===== config.mk =====
export PLATFORM = ihp-sg13g2
export DESIGN_NAME = cpu_controller_flat
export DESIGN_NICKNAME = d
export VERILOG_FILES = /design/src/rtl/cpu_controller_if.sv /design/src/rtl/cpu_controller.sv /design/src/flat_wrapper.sv
export SDC_FILE = /design/constraint.sdc
export NUM_CORES = 1
export LEC_CHECK = 0
export CAP_MARGIN = 15
export CORE_UTILIZATION = 25
export DETAILED_ROUTE_END_ITERATION = 6
export DONT_BUFFER_PORTS = 1
export GPL_TIMING_DRIVEN = 0
export PLACE_DENSITY = 0.35
export SLEW_MARGIN = 30
export SYNTH_ARGS = -nofsm -noshare
export SYNTH_HDL_FRONTEND = slang
export SYNTH_SLANG_ARGS = --single-unit

===== constraint.sdc =====
create_clock -name clk -period 1.5 [get_ports clk]
set_input_delay 0.075 -clock clk [delete_from_list [all_inputs] [get_ports clk]]
set_output_delay 0.075 -clock clk [all_outputs]
set_load 0.05 [all_outputs]

===== src/rtl/cpu_controller_if.sv =====
// rtl/cpu_controller_if.sv - instruction/start inputs and datapath control strobes of cpu_controller
interface cpu_controller_if;
   logic        s;
   logic        load;
   logic [15:0] in;
   logic        write;
   logic        vsel;
   logic        loada;
   logic        loadb;
   logic        asel;
   logic        bsel;
   logic        loadc;
   logic        loads;
   logic [2:0]  readnum;
   logic [2:0]  writenum;
   logic [1:0]  shift;
   logic [1:0]  ALUop;
   logic [15:0] datapath_in;
   logic        w;
   logic        illegal;

   // master: the controller; slave: instruction source plus datapath
   modport master (
      input  s, load, in,
      output write, vsel, loada, loadb, asel, bsel, loadc, loads,
      output readnum, writenum, shift, ALUop, datapath_in, w, illegal
   );

   modport slave (
      output s, load, in,
      input  write, vsel, loada, loadb, asel, bsel, loadc, loads,
      input  readnum, writenum, shift, ALUop, datapath_in, w, illegal
   );
endinterface


===== src/rtl/cpu_controller.sv =====
// rtl/cpu_controller.sv - instruction register, decoder and Moore control FSM for the 16-bit datapath
module cpu_controller #(
   parameter logic [15:0] IR_RESET = 16'h0000
) (
   input  logic             clk,
   input  logic             reset,
   cpu_controller_if.master bus
);

   typedef enum logic [2:0] {
      ST_WAIT,
      ST_DECODE,
      ST_WRITE_IMM,
      ST_GET_A,
      ST_GET_B,
      ST_EXEC,
      ST_WRITE_REG
   } state_t;

   state_t      state;
   state_t      state_next;
   logic [15:0] ir;

   logic [2:0] opcode;
   logic [1:0] op;
   logic [2:0] rn;
   logic [2:0] rd;
   logic [1:0] sh;
   logic [2:0] rm;

   assign opcode = ir[15:13];
   assign op     = ir[12:11];
   assign rn     = ir[10:8];
   assign rd     = ir[7:5];
   assign sh     = ir[4:3];
   assign rm     = ir[2:0];

   logic is_mov_imm;
   logic is_mov_reg;
   logic is_alu;
   logic is_mvn;
   logic is_cmp;

   assign is_mov_imm = (opcode == 3'b110) && (op == 2'b10);
   assign is_mov_reg = (opcode == 3'b110) && (op == 2'b00);
   assign is_alu     = (opcode == 3'b101);
   assign is_mvn     = is_alu && (op == 2'b11);
   assign is_cmp     = is_alu && (op == 2'b01);

   // load is honoured only while idle so a running instruction never sees its IR change
   always_ff @(posedge clk) begin
      if (reset) begin
         state <= ST_WAIT;
         ir    <= IR_RESET;
      end else begin
         state <= state_next;
         if (state == ST_WAIT && bus.load) begin
            ir <= bus.in;
         end
      end
   end

   assign bus.datapath_in = {{8{ir[7]}}, ir[7:0]};
   assign bus.shift       = (is_mov_reg || is_alu) ? sh : 2'b00;
   assign bus.ALUop       = is_alu ? op : 2'b00;
   assign bus.bsel        = 1'b0;

   logic       write;
   logic       vsel;
   logic       loada;
   logic       loadb;
   logic       asel;
   logic       loadc;
   logic       loads;
   logic       w;
   logic       illegal;
   logic [2:0] readnum;
   logic [2:0] writenum;

   always_comb begin
      state_next = state;
      write      = 1'b0;
      vsel       = 1'b0;
      loada      = 1'b0;
      loadb      = 1'b0;
      asel       = 1'b0;
      loadc      = 1'b0;
      loads      = 1'b0;
      w          = 1'b0;
      illegal    = 1'b0;
      readnum    = 3'd0;
      writenum   = 3'd0;

      case (state)
         ST_WAIT: begin
            w = 1'b1;
            if (bus.s) begin
               state_next = ST_DECODE;
            end
         end
         ST_DECODE: begin
            if (is_mov_imm) begin
               state_next = ST_WRITE_IMM;
            end else if (is_mov_reg || is_mvn) begin
               state_next = ST_GET_B;
            end else if (is_alu) begin
               state_next = ST_GET_A;
            end else begin
               illegal    = 1'b1;
               state_next = ST_WAIT;
            end
         end
         ST_WRITE_IMM: begin
            write      = 1'b1;
            vsel       = 1'b1;
            writenum   = rn;
            state_next = ST_WAIT;
         end
         ST_GET_A: begin
            readnum    = rn;
            loada      = 1'b1;
            state_next = ST_GET_B;
         end
         ST_GET_B: begin
            readnum    = rm;
            loadb      = 1'b1;
            state_next = ST_EXEC;
         end
         ST_EXEC: begin
            // single-operand forms zero the A input so the ALU passes or inverts B
            asel = is_mov_reg || is_mvn;
            if (is_cmp) begin
               loads      = 1'b1;
               state_next = ST_WAIT;
            end else begin
               loadc      = 1'b1;
               state_next = ST_WRITE_REG;
            end
         end
         ST_WRITE_REG: begin
            write      = 1'b1;
            writenum   = rd;
            state_next = ST_WAIT;
         end
         default: begin
            state_next = ST_WAIT;
         end
      endcase
   end

   assign bus.write    = write;
   assign bus.vsel     = vsel;
   assign bus.loada    = loada;
   assign bus.loadb    = loadb;
   assign bus.asel     = asel;
   assign bus.loadc    = loadc;
   assign bus.loads    = loads;
   assign bus.w        = w;
   assign bus.illegal  = illegal;
   assign bus.readnum  = readnum;
   assign bus.writenum = writenum;

endmodule


===== src/flat_wrapper.sv =====
// flat-port wrapper written by rule: the top's interface ports become plain ports
module cpu_controller_flat 
#(
   parameter logic [15:0] IR_RESET = 16'h0000
)
  (clk, reset, bus_s, bus_load, bus_in, bus_write, bus_vsel, bus_loada, bus_loadb, bus_asel, bus_bsel, bus_loadc, bus_loads, bus_readnum, bus_writenum, bus_shift, bus_ALUop, bus_datapath_in, bus_w, bus_illegal);
  cpu_controller_if bus_i ();
  input  logic clk;
  input  logic reset;
  input wire logic [$bits(bus_i.s)-1:0] bus_s;
  input wire logic [$bits(bus_i.load)-1:0] bus_load;
  input wire logic [$bits(bus_i.in)-1:0] bus_in;
  output wire logic [$bits(bus_i.write)-1:0] bus_write;
  output wire logic [$bits(bus_i.vsel)-1:0] bus_vsel;
  output wire logic [$bits(bus_i.loada)-1:0] bus_loada;
  output wire logic [$bits(bus_i.loadb)-1:0] bus_loadb;
  output wire logic [$bits(bus_i.asel)-1:0] bus_asel;
  output wire logic [$bits(bus_i.bsel)-1:0] bus_bsel;
  output wire logic [$bits(bus_i.loadc)-1:0] bus_loadc;
  output wire logic [$bits(bus_i.loads)-1:0] bus_loads;
  output wire logic [$bits(bus_i.readnum)-1:0] bus_readnum;
  output wire logic [$bits(bus_i.writenum)-1:0] bus_writenum;
  output wire logic [$bits(bus_i.shift)-1:0] bus_shift;
  output wire logic [$bits(bus_i.ALUop)-1:0] bus_ALUop;
  output wire logic [$bits(bus_i.datapath_in)-1:0] bus_datapath_in;
  output wire logic [$bits(bus_i.w)-1:0] bus_w;
  output wire logic [$bits(bus_i.illegal)-1:0] bus_illegal;
  assign bus_i.s = bus_s;
  assign bus_i.load = bus_load;
  assign bus_i.in = bus_in;
  assign bus_write = bus_i.write;
  assign bus_vsel = bus_i.vsel;
  assign bus_loada = bus_i.loada;
  assign bus_loadb = bus_i.loadb;
  assign bus_asel = bus_i.asel;
  assign bus_bsel = bus_i.bsel;
  assign bus_loadc = bus_i.loadc;
  assign bus_loads = bus_i.loads;
  assign bus_readnum = bus_i.readnum;
  assign bus_writenum = bus_i.writenum;
  assign bus_shift = bus_i.shift;
  assign bus_ALUop = bus_i.ALUop;
  assign bus_datapath_in = bus_i.datapath_in;
  assign bus_w = bus_i.w;
  assign bus_illegal = bus_i.illegal;
  cpu_controller #(.IR_RESET(IR_RESET)) u_core (.clk(clk), .reset(reset), .bus(bus_i));
endmodule

==> impl_metrics.env, run 1 <==
export IMPL_status="finished, final reports clean"
export IMPL_reg2reg_slack_ns=0.11
export IMPL_hold_path_class="input pin to flip-flop"
export IMPL_layout_cells_non_filler=206
export IMPL_antenna_cells=0
export IMPL_grt_pass1_wl_um=8035
export IMPL_synth_seq_area_share_pct=41.78
export IMPL_ir_drop_mv=3.689
export IMPL_ant_nets=0
export IMPL_syn_avg_cell_area_um2=14.28
export IMPL_fin_setup_tns_ns=0
export IMPL_p_int_uw=923.6
export IMPL_synthToLayoutAreaGrowth_pct=26.63
export IMPL_cts_max_level=2
export IMPL_seq_power_share_pct=61.7
export IMPL_cts_buffer_depth=2
export IMPL_gp_congestion=0.4827
export IMPL_ios=56
export IMPL_design_area_um2=2821
export IMPL_rsz0062_at_grt="no"
export IMPL_synth_comb_area_leader="simple AND/OR/NAND/NOR gates"
export IMPL_die_h_um=129.4
export IMPL_min_period_ns=1.420
export IMPL_metal3_length_um=2305
export IMPL_design_core_area_um2=8535
export IMPL_initialDrtViolationCount=35
export IMPL_clkSlewWorstSetupHoldPaths_ns=0.04
export IMPL_cp_data_required_time_ns=1.42
export IMPL_muxShareOfSynthArea_pct=0
export IMPL_cts_sinks=19
export IMPL_grt_usage_pct=4.586
export IMPL_antenna_found_initial=0
export IMPL_wl_metal4_um=8
export IMPL_drt_first_pass_iters=2
export IMPL_p_switching_uw=271.2
export IMPL_drt_wl_total_um=5345
export IMPL_grt_max_degree=9
export IMPL_skew_ns=0.001771
export IMPL_ys_warnings_count=1
export IMPL_synth_compound_area_share_pct=14.73
export IMPL_dp_hpwl_um=4344
export IMPL_vias=1032
export IMPL_start_util_pct=26.11
export IMPL_place_inst=180
export IMPL_cp_slowest_stage_delay_ns=0.38
export IMPL_portBuffers=0
export IMPL_slew_headroom_pct=72.70
export IMPL_drive_gt1_share_pct=20.87
export IMPL_path_cells="buf_8, buf_8, inv_4, nor3_2, a22oi_1, inv_2"
export IMPL_cts_tree="built"
export IMPL_worst_pin_slew_ns=0.6844
export IMPL_power_frac_clock_pct=21.0
export IMPL_startpoint_type="flip-flop"
export IMPL_fillers=582
export IMPL_ys_types=27
export IMPL_fmax_ghz=0.7040
export IMPL_combPwrFrac_pct=17.3
export IMPL_clk_latency_ns=0.19
export IMPL_p_sw_share_pct=22.69
export IMPL_cp_max_fo=8
export IMPL_grt_pass1_vias=1147
export IMPL_num_rows=24
export IMPL_synth_area_um2=2228
export IMPL_nWellTaps=0
export IMPL_synth_xor_area_share_pct=0
export IMPL_maxCapViolations=0
export IMPL_wl_metal2_um=3031
export IMPL_power_density_nw_per_um2=423.6
export IMPL_crit_path_end_kind="primary output"
export IMPL_critPathKind="flip-flop to primary output"
export IMPL_total_power_mw=1.195
export IMPL_multi_input_area_um2=1014
export IMPL_final_nets=227
export IMPL_final_common_cell="nand2_1"
export IMPL_cp_slowest_cell="nor3_2"
export IMPL_slew_viol_final=0
export IMPL_fp_dieW_um=129.4
export IMPL_post_route_period_util_pct=94.70
export IMPL_layout_common_cells="29 x nand2_1, 26 x buf_1, 19 x tiehi"
export IMPL_drc_errors=0
export IMPL_arrival_ns=1.35
export IMPL_synth_simple_area_share_pct=29.97
export IMPL_synth_seq_cells=19
export IMPL_via_per_inst=5.010
export IMPL_drv_fanout=0
export IMPL_gr_total_overflow=0
export IMPL_final_hold_violation_count=0
export IMPL_placed_cell_area_um2=2402
export IMPL_root_buffer="buf_4"
export IMPL_dieArea_um2=16750
export IMPL_p_leak_nw=368.9
export IMPL_routed_top_layer="Metal4"
export IMPL_avgRoutedWirePerCell_um=25.95
export IMPL_cp_common_cell="buf_8"
export IMPL_cts_made_buffers=5
export IMPL_synthCells=156
export IMPL_finalSetupViolations=0
export IMPL_seq_area_um2=936.2
## sequential cells by signal (all words and copies together), names as in the netlist
name and cells:
u_core.state 3, u_core.ir 16
## cells by family (layout without fill, tap and decap cells)
| logic type | count (synthesis) | after routing |
|---|---|---|
| AOI/OAI and AO/OA | 29 | 29 |
| buffers and inverters | 30 | 62 |
| DFF | 19 | 19 |
| other | 2 | 20 |
| and+or+nand+nor | 76 | 76 |
## worst max-delay path, delay by kind of cell (launching register included)
| kind | cells | cell delay, ns |
|---|---|---|
| AND/OR/NAND/NOR | 1 | 0.38 |
| buffers and inverters | 4 | 0.37 |
| AO/OA/AOI/OAI | 1 | 0.21 |
| flip-flops | 1 | 0.20 |
## synthesized netlist by cell type
| cell | count | area, um2 |
|---|---|---|
| a22oi_1 | 4 | 43.39 |
| nand4_1 | 1 | 10.89 |
| nor3_1 | 6 | 54.43 |
| and2_1 | 6 | 54.43 |
| tielo | 1 | 7.258 |
| inv_2 | 1 | 7.258 |
| o21ai_1 | 1 | 9.072 |
| nor3_2 | 1 | 16.33 |
| nand3b_1 | 1 | 12.70 |
| nor2_1 | 6 | 43.55 |
| buf_16 | 1 | 45.36 |
| a21o_1 | 1 | 12.70 |
| or2_1 | 1 | 9.072 |
| tiehi | 1 | 7.258 |
| nor4_1 | 5 | 54.43 |
| nand2b_1 | 5 | 45.36 |
| buf_1 | 18 | 130.6 |
| buf_2 | 1 | 9.072 |
| buf_4 | 1 | 14.52 |
| inv_1 | 6 | 32.66 |
| dfrbpq_1 | 19 | 930.8 |
| nand2_2 | 11 | 119.8 |
| a21oi_1 | 13 | 117.9 |
| a21oi_2 | 10 | 145.2 |
| buf_8 | 2 | 47.17 |
| nand2_1 | 29 | 210.5 |
| nor2b_1 | 4 | 36.29 |
## per-layer routing
layer,vias up,GRT usage [%]
Metal5,-,0
Metal4,0,0
Metal3,2,6.972
Metal2,434,11.95
Metal1,596,-
## power groups by stage
stage	logic (mW)	clock network, mW	registers, mW
after floorplan	0.151	0	0.740
after global placement	0.172	0	0.746
after detailed placement	0.179	0	0.746
after CTS	0.207	0.263	0.737
after global routing	0.224	0.285	0.741
final	0.207	0.251	0.738
## per-stage QoR
stage          hold slack, ns  utilization [%]  setup WS (ns)
4_1_cts               0.01902            32.55       0.006690
2_1_floorplan          0.1727                -         0.1065
3_5_place_dp           0.1767            28.15        -0.3901
3_3_place_gp           0.1759            27.64        -0.1042
5_1_grt               0.01829            33.06       0.001698
6_report              0.02408            33.06        0.07955
## worst paths after layout
kind         depth (start not counted)                           end                         start
max reg2reg                          7     u_core.ir[8]$_SDFFE_PP0P_  u_core.state[1]$_SDFFE_PP0P_
max                                  6                bus_readnum[1]  u_core.state[2]$_SDFFE_PP0P_
min reg2reg                          2     u_core.ir[3]$_SDFFE_PP0P_     u_core.ir[3]$_SDFFE_PP0P_
min                                  2  u_core.state[0]$_SDFFE_PP0P_                         reset
## what timing repair did
action,4_1_cts,5_1_grt
endpoints found under the hold margin,16,0
resized for setup,9,4
pin swaps,3,5
hold buffers,16,0
setup buffers,0,4
endpoints found under the setup margin,14,12
## final cells by class
class	instances	area share (%)
inverters	7	1.736
plain buffers	23	8.746
clock inverters	1	0.1929
flip-flops and latches	19	33.18
multi-input cells	105	35.95
repair buffers	26	12.48
clock buffers	5	2.572
tie cells	20	5.145
Note: power is estimated with default switching activity, not from simulation.
==> run 2: changes to the inputs <==
==> constraint.sdc (replaced) <==
create_clock -name clk -period 1.5 [get_ports clk]
set_input_delay 0.3 -clock clk [delete_from_list [all_inputs] [get_ports clk]]
set_output_delay 0.3 -clock clk [all_outputs]
set_load 0.05 [all_outputs]
==> impl_metrics.env, run 2 (synthesis results as in run 1) <==
export IMPL_seq_area_um2=936.2
export IMPL_worst_pin_slew_ns=0.4899
export IMPL_post_route_util_pct=31.06
export IMPL_start_util_pct=26.11
export IMPL_vias=1046
export IMPL_drt_wl_total_um=5298
export IMPL_cts_made_buffers=5
export IMPL_slew_headroom_pct=80.46
export IMPL_crit_buf_inv=3
export IMPL_layout_common_cells="34 x buf_1, 29 x nand2_1, 19 x tiehi"
export IMPL_status="finished, final reports clean"
export IMPL_startpoint_type="flip-flop"
export IMPL_hold_path_class="input pin to flip-flop"
export IMPL_placed_cell_area_um2=2410
export IMPL_die_h_um=129.4
export IMPL_crit_path_end_kind="primary output"
export IMPL_power_density_nw_per_um2=441.3
export IMPL_final_nets=219
export IMPL_cp_slowest_stage_delay_ns=0.36
export IMPL_maxCapViolations=0
export IMPL_nWellTaps=0
export IMPL_ant_nets=0
export IMPL_rsz0062_at_grt="yes"
export IMPL_finalSetupViolations=0
export IMPL_via_per_inst=5.283
export IMPL_dp_hpwl_um=4331
export IMPL_final_common_cell="buf_1"
export IMPL_largest_reg_flops=16
export IMPL_gr_total_overflow=0
export IMPL_grt_usage_pct=4.648
export IMPL_ir_drop_mv=3.059
export IMPL_drt_first_pass_iters=3
export IMPL_initialDrtViolationCount=24
export IMPL_total_power_mw=1.170
export IMPL_design_core_area_um2=8535
export IMPL_drc_errors=0
export IMPL_synthToLayoutAreaGrowth_pct=18.97
export IMPL_min_delay_start="bus_in[9]"
export IMPL_grt_pass1_vias=1148
export IMPL_timing_rr_start="u_core.state[2]$_SDFFE_PP0P_"
export IMPL_fp_dieW_um=129.4
export IMPL_cts_tree="built"
export IMPL_gp_congestion=0.4705
export IMPL_min_period_ns=1.490
export IMPL_final_hold_violation_count=0
export IMPL_antenna_found_initial=0
export IMPL_design_area_um2=2651
export IMPL_fin_setup_tns_ns=0
export IMPL_cts_buffer_depth=2
export IMPL_cp_slowest_cell="nor3_2"
export IMPL_skew_ns=0.003415
export IMPL_clk_latency_ns=0.19
export IMPL_num_rows=24
export IMPL_multi_input_area_um2=1049
export IMPL_regMostFlops="u_core.ir"
export IMPL_fmax_ghz=0.6709
export IMPL_path_cells="buf_8, inv_8, nor3_2, a22oi_1, inv_2"
export IMPL_reg_largest_list="u_core.ir: 16 flops, u_core.state: 3 flops"
export IMPL_antenna_cells=0
export IMPL_fillers=611
export IMPL_clkSlewWorstSetupHoldPaths_ns=0.04
export IMPL_cts_sinks=19
export IMPL_cp_data_required_time_ns=1.20
export IMPL_dieArea_um2=16750
export IMPL_critPathTopFamily="simple AND/OR/NAND/NOR gates"
export IMPL_cts_hold_fix_buffers=0
export IMPL_drv_fanout=0
export IMPL_avgRoutedWirePerCell_um=26.76
export IMPL_ios=56
export IMPL_slew_viol_final=0
export IMPL_p_leak_nw=370.0
export IMPL_post_route_period_util_pct=99.36
export IMPL_startpoint="u_core.state[2]$_SDFFE_PP0P_"
export IMPL_arrival_ns=1.19
export IMPL_cp_max_fo=5
export IMPL_grt_pass1_wl_um=8078
export IMPL_grt_max_degree=9
export IMPL_critPathKind="flip-flop to primary output"
export IMPL_portBuffers=0
export IMPL_drive_gt1_share_pct=25.25
export IMPL_cts_max_level=2
export IMPL_root_buffer="buf_4"
-- run 2: cell types whose count changed in the layout (fill, tap and decap cells not counted), sizes merged --
| cell | before | now |
|---|---|---|
| dlygate4sd3 | 16 | 0 |
| buf | 38 | 46 |
-- run 2: layout make-up --
type,instances,area share (%)
Clock inverter,1,0.2053
Multi-Input combinational cell,105,39.56
Clock buffer,5,2.738
Buffer,23,9.309
Inverter,7,2.122
Tie cell,20,5.476
Sequential cell,19,35.32
Timing Repair Buffer,18,5.270
-- run 2: timing repair --
item                       CTS  global route
hold endpoints to repair     0             0
setup buffers                6             7
gates resized for setup     15             7
setup endpoints to repair   19            19
pin swaps                    4             8
-- run 2: worst reg2reg max path: stages, from the launching register on --
cell and delay, ns:
dfrbpq_2 0.19, buf_1 0.07, nor3_2 0.37, and2_1 0.20
buf_8 0.10, buf_16 0.07, buf_4 0.12, nand2_2 0.07
a21oi_2 0.05
-- run 2: final timing paths --
check | endpoint | slack [ns] | cells past startpoint
min reg2reg | u_core.ir[4]$_SDFFE_PP0P_ | 0.32 | 2
max reg2reg | u_core.ir[6]$_SDFFE_PP0P_ | 0.13 | 8
max | bus_readnum[1] | 0.01 | 5
min | u_core.ir[9]$_SDFFE_PP0P_ | 0.21 | 2
-- run 2: stage by stage --
step           hold slack, ns  cells  worst slack [ns]
3_5_place_dp           0.3025    180           -0.3127
2_1_floorplan          0.2825    174           0.06556
6_report               0.2055    198          0.009571
4_1_cts                0.1941    192          -0.09108
3_3_place_gp           0.3001    174           -0.1056
5_1_grt                0.1906    198          -0.05532
-- run 2: per-layer routing --
metal / vias to the layer above / share of wire (%) / GRT usage (%) / wire (um)
Metal1: 580 / - / - / -
Metal2: 462 / 54 / 11.38 / 2836
Metal3: 4 / 46 / 7.630 / 2439
Metal4: 0 / 0.42 / 0 / 22
Metal5: - / 0 / 0 / 0
-- run 2: report_power, final --
part	internal (mW)	total, mW	switching [mW]
registers	0.720	0.738	0.0175
logic	0.0580	0.183	0.125
clock network	0.125	0.249	0.124
